### src/rtl/types_pkg.sv
// Shared display types: digit count, cathode byte type and scan FSM states.
package types_pkg;

  localparam int DIGITS = 8;

  typedef logic [7:0] byte_t;

  typedef enum logic [1:0] {
    S_BLANK,
    S_ON,
    S_OFF
  } scan_state_t;

endpackage

### src/rtl/seg_scan_ctrl_tick_counter.sv
// Free-running wrap counter: counts 0..MAX-1 and flags the last count.
module tick_counter #(
  parameter int MAX = 2
) (
  input  logic                                 clk,
  input  logic                                 rst,
  output logic [$clog2(MAX > 1 ? MAX : 2)-1:0] count,
  output logic                                 wrap
);

  localparam int W = $clog2(MAX > 1 ? MAX : 2);

  assign wrap = (count == W'(MAX - 1));

  // Count up every clock, returning to zero after the last value.
  always_ff @(posedge clk) begin
    if (rst) begin
      count <= '0;
    end else if (wrap) begin
      count <= '0;
    end else begin
      count <= count + 1'b1;
    end
  end

endmodule

### src/rtl/seg_scan_ctrl.sv
// Seven-segment scan controller: one digit per slot, with a dark blanking
// window at slot start, brightness PWM inside the slot and per-digit blinking.
module seg_scan_ctrl #(
  parameter int DIGITS       = types_pkg::DIGITS,
  parameter int CLK_HZ       = 100_000_000,
  parameter int REFRESH_HZ   = 1000,
  parameter int BLANK_CYCLES = 64,
  parameter int BLINK_CYCLES = 25_000_000
) (
  input  logic                      clk,
  input  logic                      rst,
  input  logic [DIGITS*8-1:0]       display,
  input  logic [DIGITS-1:0]         digit_en,
  input  logic [DIGITS-1:0]         blink_en,
  input  logic [3:0]                brightness,
  output logic [DIGITS-1:0]         anode,
  output logic [7:0]                cathode,
  output logic [$clog2(DIGITS)-1:0] cur_digit,
  output logic                      frame_start
);

  import types_pkg::*;

  localparam int SLOT_CYCLES = CLK_HZ / (REFRESH_HZ * DIGITS);
  localparam int STEP        = (SLOT_CYCLES - BLANK_CYCLES) / 15;
  localparam int CNT_W       = $clog2(SLOT_CYCLES > 1 ? SLOT_CYCLES : 2);
  localparam int BLINK_W     = $clog2(BLINK_CYCLES > 1 ? BLINK_CYCLES : 2);
  localparam int DIG_W       = $clog2(DIGITS);

  // A slot too short for 15 distinct on-times cannot express the brightness range.
  if (STEP < 1) begin : g_step_check
    $error("seg_scan_ctrl: slot too short for 15 brightness steps");
  end

  logic [CNT_W-1:0]   slot_cnt;
  logic               slot_wrap;
  logic [BLINK_W-1:0] blink_cnt_unused;
  logic               blink_wrap;
  logic               blink_phase;
  logic [DIG_W-1:0]   digit;
  scan_state_t        state;
  scan_state_t        state_next;
  byte_t              slot_byte;
  logic [3:0]         bright_lat;
  logic [31:0]        cnt_ext;
  logic [31:0]        on_last;
  logic               lit;
  logic [DIGITS-1:0]  anode_d;
  logic [7:0]         cathode_d;
  logic               frame_start_d;

  tick_counter #(.MAX(SLOT_CYCLES)) u_slot_counter (
    .clk   (clk),
    .rst   (rst),
    .count (slot_cnt),
    .wrap  (slot_wrap)
  );

  tick_counter #(.MAX(BLINK_CYCLES)) u_blink_counter (
    .clk   (clk),
    .rst   (rst),
    .count (blink_cnt_unused),
    .wrap  (blink_wrap)
  );

  assign cnt_ext = 32'(slot_cnt);
  assign on_last = 32'(BLANK_CYCLES) + 32'(bright_lat) * 32'(STEP) - 32'd1;
  assign lit     = (brightness != 4'd0) && digit_en[digit] &&
                   !(blink_en[digit] && blink_phase);

  // Scan state register; the slot always restarts in blanking.
  always_ff @(posedge clk) begin
    if (rst) begin
      state <= S_BLANK;
    end else begin
      state <= state_next;
    end
  end

  // Next-state decode plus the output values registered on the next edge.
  always_comb begin
    state_next    = state;
    anode_d       = '1;
    cathode_d     = cathode;
    frame_start_d = 1'b0;
    case (state)
      S_BLANK: begin
        if (cnt_ext == 32'(BLANK_CYCLES - 1)) begin
          state_next = lit ? S_ON : S_OFF;
        end
        frame_start_d = (slot_cnt == '0) && (digit == '0);
      end
      S_ON: begin
        if (cnt_ext == on_last) begin
          state_next = S_OFF;
        end
        anode_d   = ~(DIGITS'(1) << digit);
        cathode_d = slot_byte;
      end
      S_OFF: begin
        state_next = S_OFF;
      end
      default: begin
        state_next = S_BLANK;
      end
    endcase
    if (slot_wrap) begin
      state_next = S_BLANK;
    end
  end

  // Digit sequencing, blink phase, per-slot latches and registered outputs.
  always_ff @(posedge clk) begin
    if (rst) begin
      digit       <= '0;
      blink_phase <= 1'b0;
      slot_byte   <= 8'hFF;
      bright_lat  <= 4'd0;
      anode       <= '1;
      cathode     <= 8'hFF;
      cur_digit   <= '0;
      frame_start <= 1'b0;
    end else begin
      if (slot_wrap) begin
        digit <= (digit == DIG_W'(DIGITS - 1)) ? '0 : digit + 1'b1;
      end
      if (blink_wrap) begin
        blink_phase <= ~blink_phase;
      end
      if (state == S_BLANK && slot_cnt == '0) begin
        slot_byte <= display[32'(digit) * 8 +: 8];
      end
      if (state == S_BLANK && cnt_ext == 32'(BLANK_CYCLES - 1)) begin
        bright_lat <= brightness;
      end
      anode       <= anode_d;
      cathode     <= cathode_d;
      cur_digit   <= digit;
      frame_start <= frame_start_d;
    end
  end

endmodule

### config.mk
export PLATFORM = asap7
export DESIGN_NAME = seg_scan_ctrl
export DESIGN_NICKNAME = d
export VERILOG_FILES = /design/src/rtl/types_pkg.sv /design/src/rtl/seg_scan_ctrl_tick_counter.sv /design/src/rtl/seg_scan_ctrl.sv
export SDC_FILE = /design/constraint.sdc
export NUM_CORES = 1
export LEC_CHECK = 0
export BUFFER_PORTS_ARGS = -buffer_cell BUFx4_ASAP7_75t_R
export CORE_MARGIN = 2
export CORE_UTILIZATION = 35
export CORNER = BC
export CTS_CLUSTER_SIZE = 8
export DETAILED_ROUTE_END_ITERATION = 12
export PLACE_DENSITY_LB_ADDON = 0.2
export SLEW_MARGIN = 10
export SYNTH_ARGS = -nofsm -noshare
export SYNTH_HDL_FRONTEND = slang
export SYNTH_SLANG_ARGS = --single-unit
### constraint.sdc
# times in ps, capacitances in fF
create_clock -name clk -period 445 [get_ports clk]
set_input_delay 89 -clock clk [delete_from_list [all_inputs] [get_ports clk]]
set_output_delay 89 -clock clk [all_outputs]
set_load 5 [all_outputs]
==> out/qor.csv, run 1 <==
metric;value;unit
worst min-delay path class;flip-flop to flip-flop;
Hold Violations, Final;0;
Syn Area/Cell;0.121;um^2
share of layout cells above drive strength 1;0.373;
Async SR Flop Fraction;0;
largest net degree at the start of global routing;37;
main combinational cell family by area after synthesis;simple AND/OR/NAND/NOR gates;
num ports;106;
area grow syn2layout;19.3;%
Final ANT Viol Nets;0;
switch share;0.239;
Critical Path RT;491;ps
leading register cell type out of synthesis;DFFHQNx1;
Min Clock Period, post-route;283;ps
dpl cell area;75.6;um^2
remaining global-route overflow;0;
clock power share;0.360;
maximum vdd drop;2.28;mV
final instance area;77.4;um^2
Synth cell types;37;
simple-gate share of the synthesized area;0.295;
clock root cell;BUFx4;
CTS Buffer Depth;2;
clock skew;3.24;ps
sequential share of the synthesized area;0.346;
wl on M2;600;um
Crit Path Class;flip-flop to flip-flop;
global-route wire length before repair;2350;um
DR WL/cell;2.17;um
commonest non-fill, non-tap cell in the layout;BUFx4;
PostCTS Resize Cnt;0;
Synth Warn #;1;
H-tree Lvls;3;
M4 wire length;148;um
Cell Area, Synth;64.9;um^2
commonest cells after routing, fill and taps aside;BUFx4 (114), DFFHQNx1 (77), AO21x1 (70);
clk slew on worst S/H paths;19;ps
final-stage net count;699;
Synth Net Count;621;
RePlAce Congestion;0.571;
RSZ-0062 raised after global routing;no;
critical path startpoint category;flip-flop;
worst slew pin tran;114;ps
max-slew violation count;0;
via count of the first global-routing pass;4642;
CTS Sinks;77;
Die Y;17.6;um
Setup crit end kind;flip-flop;
# port buffers;105;
M3 WL;659;um
Site Rows;49;
Setup TNS Final;0;ps
Post-Syn Instances;535;
ant diodes;0;
final setup violation count;0;
Reg power frac;0.521;
Peak Freq;3540;MHz
fin crit share;0.635;
GRT Total Usage;0.0592;
Die Span X;17.6;um
CTS buffer count;9;
via density per instance;7.03;
Adder-Cell Fraction of Synth Area;0.00202;
Worst Reg2Reg Path Length in Cells;6;
CP max FO;21;
# Post-CTS Setup Buffers;0;
drt total wl;1550;um
FF+latch count, synth;77;
core box area;179;um^2
Switching Power;125;uW
internal power;396;uW
complex-gate fraction of the synthesized area;0.232;
post-synthesis xor/xnor area fraction;0.0449;
initial DRC count;117;
Cell Pwr Density;6730;mW/mm^2
die area;310;um^2
hpwl dp;1210;um
vias post-DR;5023;
WP data arrival;329;ps
Pleak;0.0525;uW
Worst slew margin;0.643;
Max-cap violations;0;
combinational cell fraction of total power;0.119;
CTS Hold Buffers Added;0;
Clock Latency Late Sink;48;ps
Starting Density;0.362;
total iterations of the first detailed-routing run;5;
hold path depth;2;
outcome;finished, final reports clean;
CTS tree;built;
DRC Markers;0;
cell usage after synthesis (all sizes together) (2+ instances only):
cell type,count,share of area
OA21,10,0.016
OAI21,10,0.018
AOI21,3,0.0054
AO221,12,0.027
OR4,6,0.0097
AND2,40,0.055
AND5,6,0.011
XNOR2,12,0.030
AO32,3,0.0054
AND3,36,0.049
OA22,2,0.0045
DFFHQN,77,0.35
AO22,7,0.014
OR5,10,0.018
NOR2,9,0.012
OA211,21,0.038
AO21,70,0.094
XOR2,6,0.015
AOI211,2,0.0054
INV,50,0.034
AND4,6,0.0094
NAND2,52,0.070
OR2,14,0.020
BUF,39,0.046
OR3,28,0.039
critical path, cell delays in order, from the launching register on:
cell and delay, ps:
DFFHQNx1 80, INVx1 57, OA211x2 49, OR3x1 20
OA211x2 27, OA211x2 24, AO32x1 22
metrics by stage:
| step | cells | util | hold slack (ps) | total power, uW | setup WS, ps |
|---|---|---|---|---|---|
| after global placement | 700 | 0.421 | 45.0 | 343 | 164 |
| after detailed placement | 700 | 0.421 | 45.2 | 343 | 157 |
| after CTS | 715 | 0.431 | 45.7 | 524 | 162 |
| after global routing | 715 | 0.431 | 47.5 | 533 | 152 |
| final | 715 | 0.431 | 45.6 | 521 | 162 |
| after floorplan | 535 | - | 43.8 | 314 | 175 |
kinds of logic (layout without fill, tap and decap cells):
family          after synthesis  after routing
simple gates                208            208
compound gates              142            142
buf+inv                      89            171
flops                        77             77
xor+xnor                     18             18
fa+ha+maj                     1              1
power groups by stage:
stage	logic, uW	registers [uW]	clock network, uW
4_1_cts	61.9	271	191
3_5_place_dp	61.8	281	0
5_1_grt	64.1	271	198
2_1_floorplan	34.9	279	0
6_report	61.7	271	188
3_3_place_gp	61.5	281	0
metal layers:
layer / vias up / share of wire / track usage
M2: 2597 / 0.39 / 0.131
M3: 310 / 0.43 / 0.103
M4: 99 / 0.096 / 0.0276
M5: 0 / 0.091 / 0.0309
M7: - / 0 / 0
M6: 0 / 0 / 0
M1: 2017 / - / -
flip-flops by register name (all words and copies together), names as in the netlist, 3 cells and up:
name,cells
cathode,8
u_blink_counter.count,25
digit,3
slot_byte,8
bright_lat,4
cur_digit,3
u_slot_counter.count,14
anode,8
path summary, 6_finish.rpt:
| check | slack (ps) | end | startpoint |
|---|---|---|---|
| setup reg to reg | 162 | state[0] | digit[0] |
| hold / removal | 46 | u_blink_counter.count[4] | u_blink_counter.count[4] |
| setup / recovery | 162 | state[0] | digit[0] |
| hold reg to reg | 46 | u_blink_counter.count[4] | u_blink_counter.count[4] |
layout make-up:
class | count | area, um^2
repair buffers | 106 | 10.8
fillers | 899 | 102
multi-input cells | 369 | 37.3
well taps | 98 | 2.86
clock buffers | 11 | 1.47
inverters | 50 | 2.19
clock inverters | 4 | 0.350
flip-flops and latches | 77 | 22.5
Power figures use the tool's default switching activity.
==> inputs of run 2 (changes only) <==
==> constraint.sdc (replaced) <==
# times in ps, capacitances in fF
create_clock -name clk -period 258 [get_ports clk]
set_input_delay 51.6 -clock clk [delete_from_list [all_inputs] [get_ports clk]]
set_output_delay 51.6 -clock clk [all_outputs]
set_load 5 [all_outputs]
==> out/qor.csv, run 2 (synthesized netlist as in run 1, its figures left out) <==
metric;value;unit;change
Storage cell area;22.5;um^2;unchanged
total iterations of the first detailed-routing run;4;;-1
dpl cell area;78.5;um^2;+3.9%
num ports;106;;unchanged
WP data arrival;292;ps;-36 ps
ant diodes;0;;unchanged
Final ANT Viol Nets;0;;unchanged
Reg2Reg Setup Slack;7;ps;-155 ps
hold_ws;27.3;ps;-18.3 ps
hold path depth;2;;unchanged
fin crit share;0.971;;+0.336
critical path startpoint category;flip-flop;;
Crit Path Class;flip-flop to flip-flop;;
Die Y;17.6;um;unchanged
worst slew pin tran;77.9;ps;-36.4 ps
H-tree Lvls;3;;unchanged
via count of the first global-routing pass;4821;;+3.9%
Cell Pwr Density;12200;mW/mm^2;+82%
Die Span X;17.6;um;unchanged
Site Rows;49;;unchanged
worst min-delay path class;primary input to flip-flop;;
via density per instance;6.92;;-1.5%
max FFs per register;25;;unchanged
Layout fillers;957;;+6.5%
Min-Delay Endpoint;bright_lat[0];;
CTS buffer count;9;;unchanged
total power;996;uW;+91%
initial DRC count;130;;+11%
CP max FO;9;;-57%
remaining global-route overflow;0;;unchanged
vias post-DR;5188;;+3.3%
Starting Density;0.362;;unchanged
fin util;0.455;;+0.0233
final instance area;81.5;um^2;+5.4%
global-route wire length before repair;2440;um;+3.8%
M3 WL;694;um;+5.3%
final setup violation count;0;;unchanged
wl on M2;603;um;+0.50%
clock skew;3.72;ps;+0.478 ps
die area;310;um^2;unchanged
RePlAce Congestion;0.566;;-0.88%
CTS tree;built;;
Worst slew margin;0.756;;+0.114
footprint of the multi-input gates;37.3;um^2;unchanged
DRC Markers;0;;unchanged
Clock Latency Late Sink;50;ps;+2 ps
drt total wl;1590;um;+2.6%
FF-to-FF End;u_blink_counter.count[22];;
Peak Freq;3990;MHz;+13%
# port buffers;105;;unchanged
Min Clock Period, post-route;251;ps;-32.1 ps
commonest cells after routing, fill and taps aside;BUFx4 (114), DFFHQNx1 (77), AO21x1 (70);;
CTS Hold Buffers Added;0;;unchanged
clock root cell;BUFx4;;
hpwl dp;1260;um;+4.5%
Largest Register;u_blink_counter.count;;
largest net degree at the start of global routing;27;;-27%
# Post-CTS Setup Buffers;0;;unchanged
Max-cap violations;0;;unchanged
core box area;179;um^2;unchanged
maximum vdd drop;3.83;mV;+68%
commonest non-fill, non-tap cell in the layout;BUFx4;;
CTS Buffer Depth;2;;unchanged
final-stage net count;733;;+4.9%
Critical Path RT;299;ps;-191 ps
PostCTS Resize Cnt;0;;unchanged
Worst Reg2Reg Path Length in Cells;7;;+1
Setup crit end kind;flip-flop;;
clk slew on worst S/H paths;20;ps;about the same
outcome;finished, final reports clean;;
M4 wire length;130;um;-12%
GRT Total Usage;0.0614;;+0.00215
area grow syn2layout;25.7;%;
hold_sp;brightness[0];;
share of layout cells above drive strength 1;0.406;;+0.0337
Hold Violations, Final;0;;unchanged
max-slew violation count;0;;unchanged
CTS Sinks;77;;unchanged
biggest regs;u_blink_counter.count x25, u_slot_counter.count x14;;
DR WL/cell;2.12;um;-2.1%
Critical R2R Launch;u_blink_counter.count[1];;
RSZ-0062 raised after global routing;no;;
Pleak;0.0580;uW;+10%
-- run 2: cell count changes in the layout (fill, tap and decap cells not counted), sizes merged --
cell     delta
CKINVDC     +2
BUF        +35
INV         -2
-- run 2: layer usage --
layer,global-route usage,vias up,part of all wire
M5,0.0344,0,0.10
M4,0.0248,114,0.082
M6,0,0,0
M3,0.111,289,0.44
M2,0.132,2699,0.38
M7,0,-,0
M1,-,2086,-
-- run 2: cell type report --
cell class | instances | area share
tap | 98 | 0.0350
multi-input combinational | 369 | 0.457
sequential | 77 | 0.275
timing repair buffer | 140 | 0.170
inverter | 50 | 0.0268
clock inverter | 4 | 0.0107
clock buffer | 12 | 0.0249
-- run 2: worst max-delay path by stage --
stage	start	endpoint	slack (ps)	cells past startpoint
global route	u_blink_counter.count[1]	u_blink_counter.count[22]	2	7
floorplan	u_blink_counter.count[0]	u_blink_counter.count[24]	-6	9
finish	u_blink_counter.count[1]	u_blink_counter.count[22]	7	7
detailed placement	u_blink_counter.count[4]	u_blink_counter.count[22]	3	7
global placement	u_blink_counter.count[4]	u_blink_counter.count[22]	5	7
CTS	u_blink_counter.count[4]	u_blink_counter.count[22]	5	7
-- run 2: where the power goes --
group          internal [uW]  switching [uW]  leakage (uW)
Combinational           76.9            41.4        0.0440
Clock                    227             189       0.00221
Sequential               457            5.34        0.0118
-- run 2: critical path, cell delays in order (launching register included) --
cell      delay, ps
DFFHQNx1         41
OR5x1            40
OR5x1            42
OR4x2            36
OR2x2            27
OR3x1            27
NAND2x1           9
AND3x2           21
-- run 2: metrics by stage --
| step | setup TNS (ps) | std cells | worst slack, ps |
|---|---|---|---|
| floorplan | -18.7 | 535 | -6.37 |
| global placement | 0 | 732 | 4.69 |
| detailed placement | 0 | 732 | 3.00 |
| CTS | 0 | 748 | 5.35 |
| global route | 0 | 750 | 1.60 |
| finish | 0 | 750 | 7.41 |
==> inputs of run 3 (changes only) <==
--- a/config.mk
+++ b/config.mk
@@ -6,11 +6,13 @@
 export NUM_CORES = 1
 export LEC_CHECK = 0
 export BUFFER_PORTS_ARGS = -buffer_cell BUFx4_ASAP7_75t_R
-export CORE_MARGIN = 2
+export CORE_ASPECT_RATIO = 0.7
+export CORE_MARGIN = 1.2
 export CORE_UTILIZATION = 35
 export CORNER = BC
 export CTS_CLUSTER_SIZE = 8
 export DETAILED_ROUTE_END_ITERATION = 12
+export MAX_ROUTING_LAYER = M5
 export PLACE_DENSITY_LB_ADDON = 0.2
 export SLEW_MARGIN = 10
 export SYNTH_ARGS = -nofsm -noshare
==> out/qor.csv, run 3 (synthesized netlist as in run 1, its figures left out) <==
metric;value;unit;change
outcome;finished, final reports clean;;
clock power share;0.359;;-0.058
non-filler cells, final;731;;-2.5%
RSZ-0062 raised after global routing;no;;
hpwl dp;1200;um;-4.8%
maximum vdd drop;6.15;mV;+61%
CTS tree;built;;
GRT Total Usage;0.0943;;+0.0329
Die Y;13.8;um;-22%
num ports;106;;unchanged
critical path startpoint category;flip-flop;;
final setup violation count;0;;unchanged
CP max FO;9;;unchanged
min setup slack post-route;7.30;ps;-0.109 ps
area grow syn2layout;23.0;%;
final-stage net count;730;;-0.41%
Max-cap violations;0;;unchanged
Min Clock Period, post-route;251;ps;+0.109 ps
Setup WS pre-CTS;-1.44;ps;-4.44 ps
Cell Pwr Density;11300;mW/mm^2;-7.1%
CTS buffer count;9;;unchanged
Clock Latency Late Sink;49;ps;about the same
core box area;179;um^2;about the same
ant diodes;0;;unchanged
WP data arrival;292;ps;about the same
fin util;0.445;;-0.00963
biggest regs;u_blink_counter.count x25, u_slot_counter.count x14;;
commonest non-fill, non-tap cell in the layout;BUFx4;;
remaining global-route overflow;0;;unchanged
drt total wl;1550;um;-2.5%
Pleak;0.0569;uW;-1.9%
Starting Density;0.362;;about the same
max-slew violation count;0;;unchanged
internal power;688;uW;-9.5%
DRC Markers;0;;unchanged
Setup crit end kind;flip-flop;;
fin crit share;0.972;;about the same
PostCTS Resize Cnt;0;;unchanged
worst min-delay path class;primary input to flip-flop;;
total power;906;uW;-9.1%
switch share;0.240;;+0.00383
# port buffers;105;;unchanged
global-route wire length before repair;2430;um;-0.53%
DR WL/cell;2.12;um;about the same
Largest Register;u_blink_counter.count;;
via density per instance;7.12;;+2.9%
Critical Path RT;300;ps;about the same
combinational cell fraction of total power;0.129;;+0.010
initial DRC count;161;;+24%
share of layout cells above drive strength 1;0.404;;-0.00274
total iterations of the first detailed-routing run;5;;+1
hold path depth;2;;unchanged
Hold Violations, Final;0;;unchanged
vias post-DR;5205;;+0.33%
via count of the first global-routing pass;4902;;+1.7%
CTS Buffer Depth;2;;unchanged
worst slew pin tran;111;ps;+33.3 ps
RePlAce Congestion;0.623;;+10%
CTS Sinks;77;;unchanged
Switching Power;218;uW;-7.6%
Final ANT Viol Nets;0;;unchanged
clock root cell;BUFx4;;
Worst slew margin;0.653;;-0.104
clk slew on worst S/H paths;18;ps;-2 ps
H-tree Lvls;3;;unchanged
Peak Freq;3990;MHz;about the same
max FFs per register;25;;unchanged
clock skew;3.23;ps;-0.489 ps
Die Span X;18.7;um;+6.0%
hold_ws;27.7;ps;+0.317 ps
largest net degree at the start of global routing;37;;+37%
Crit Path Class;flip-flop to flip-flop;;
die area;258;um^2;-17%
Reg power frac;0.512;;+0.048
Worst Reg2Reg Path Length in Cells;7;;unchanged
Site Rows;41;;-16%
Cells after DPL;714;;-2.5%
commonest cells after routing, fill and taps aside;BUFx4 (114), DFFHQNx1 (77), AO21x1 (70);;
[run 3: final timing paths]
kind / start / end / slack, ps
min reg2reg: u_blink_counter.count[4] / u_blink_counter.count[4] / 46
min: brightness[0] / bright_lat[0] / 28
max: u_blink_counter.count[3] / u_blink_counter.count[22] / 7
max reg2reg: u_blink_counter.count[3] / u_blink_counter.count[22] / 7
[run 3: power groups by stage]
stage                     clock (uW)  sequential, uW  combinational [uW]
after CTS                        329             464                 117
final                            325             464                 117
after global placement             0             482                 116
after floorplan                    0             481                60.2
after detailed placement           0             481                 117
after global routing             344             464                 121
[run 3: metal layers]
metal / GRT usage / routed length (um) / vias to the layer above
M1: - / - / 2080
M2: 0.190 / 709 / 2727
M3: 0.114 / 620 / 290
M4: 0.0253 / 118 / 108
M5: 0.0302 / 103 / 0
M6: - / 0 / 0
M7: - / 0 / -
[run 3: metrics by stage]
stage | area [um^2] | TNS (ps)
2_1_floorplan | 64.9 | -18.7
3_3_place_gp | 77.9 | 0
3_5_place_dp | 77.9 | -1.44
4_1_cts | 79.7 | 0
5_1_grt | 79.8 | 0
6_report | 79.8 | 0
[run 3: area by class of cell]
cell class	count	area (um^2)
clock inverters	4	0.350
inverters	50	2.19
multi-input cells	369	37.3
well taps	82	2.39
repair buffers	137	13.7
flip-flops and latches	77	22.5
clock buffers	12	1.50
fillers	907	99.5
[run 3: worst max-delay path, stage by stage, from the launching register on]
cell and delay [ps]:
DFFHQNx1 40, OR5x1 42, OR5x1 43, OR4x2 34
OR2x2 26, OR3x1 27, NAND2x1 9, AND3x2 21
[run 3: repair_timing]
action | 4_1_cts | 5_1_grt
setup buffers | 0 | 1
endpoints found under the setup margin | 0 | 4
hold buffers | 0 | 0
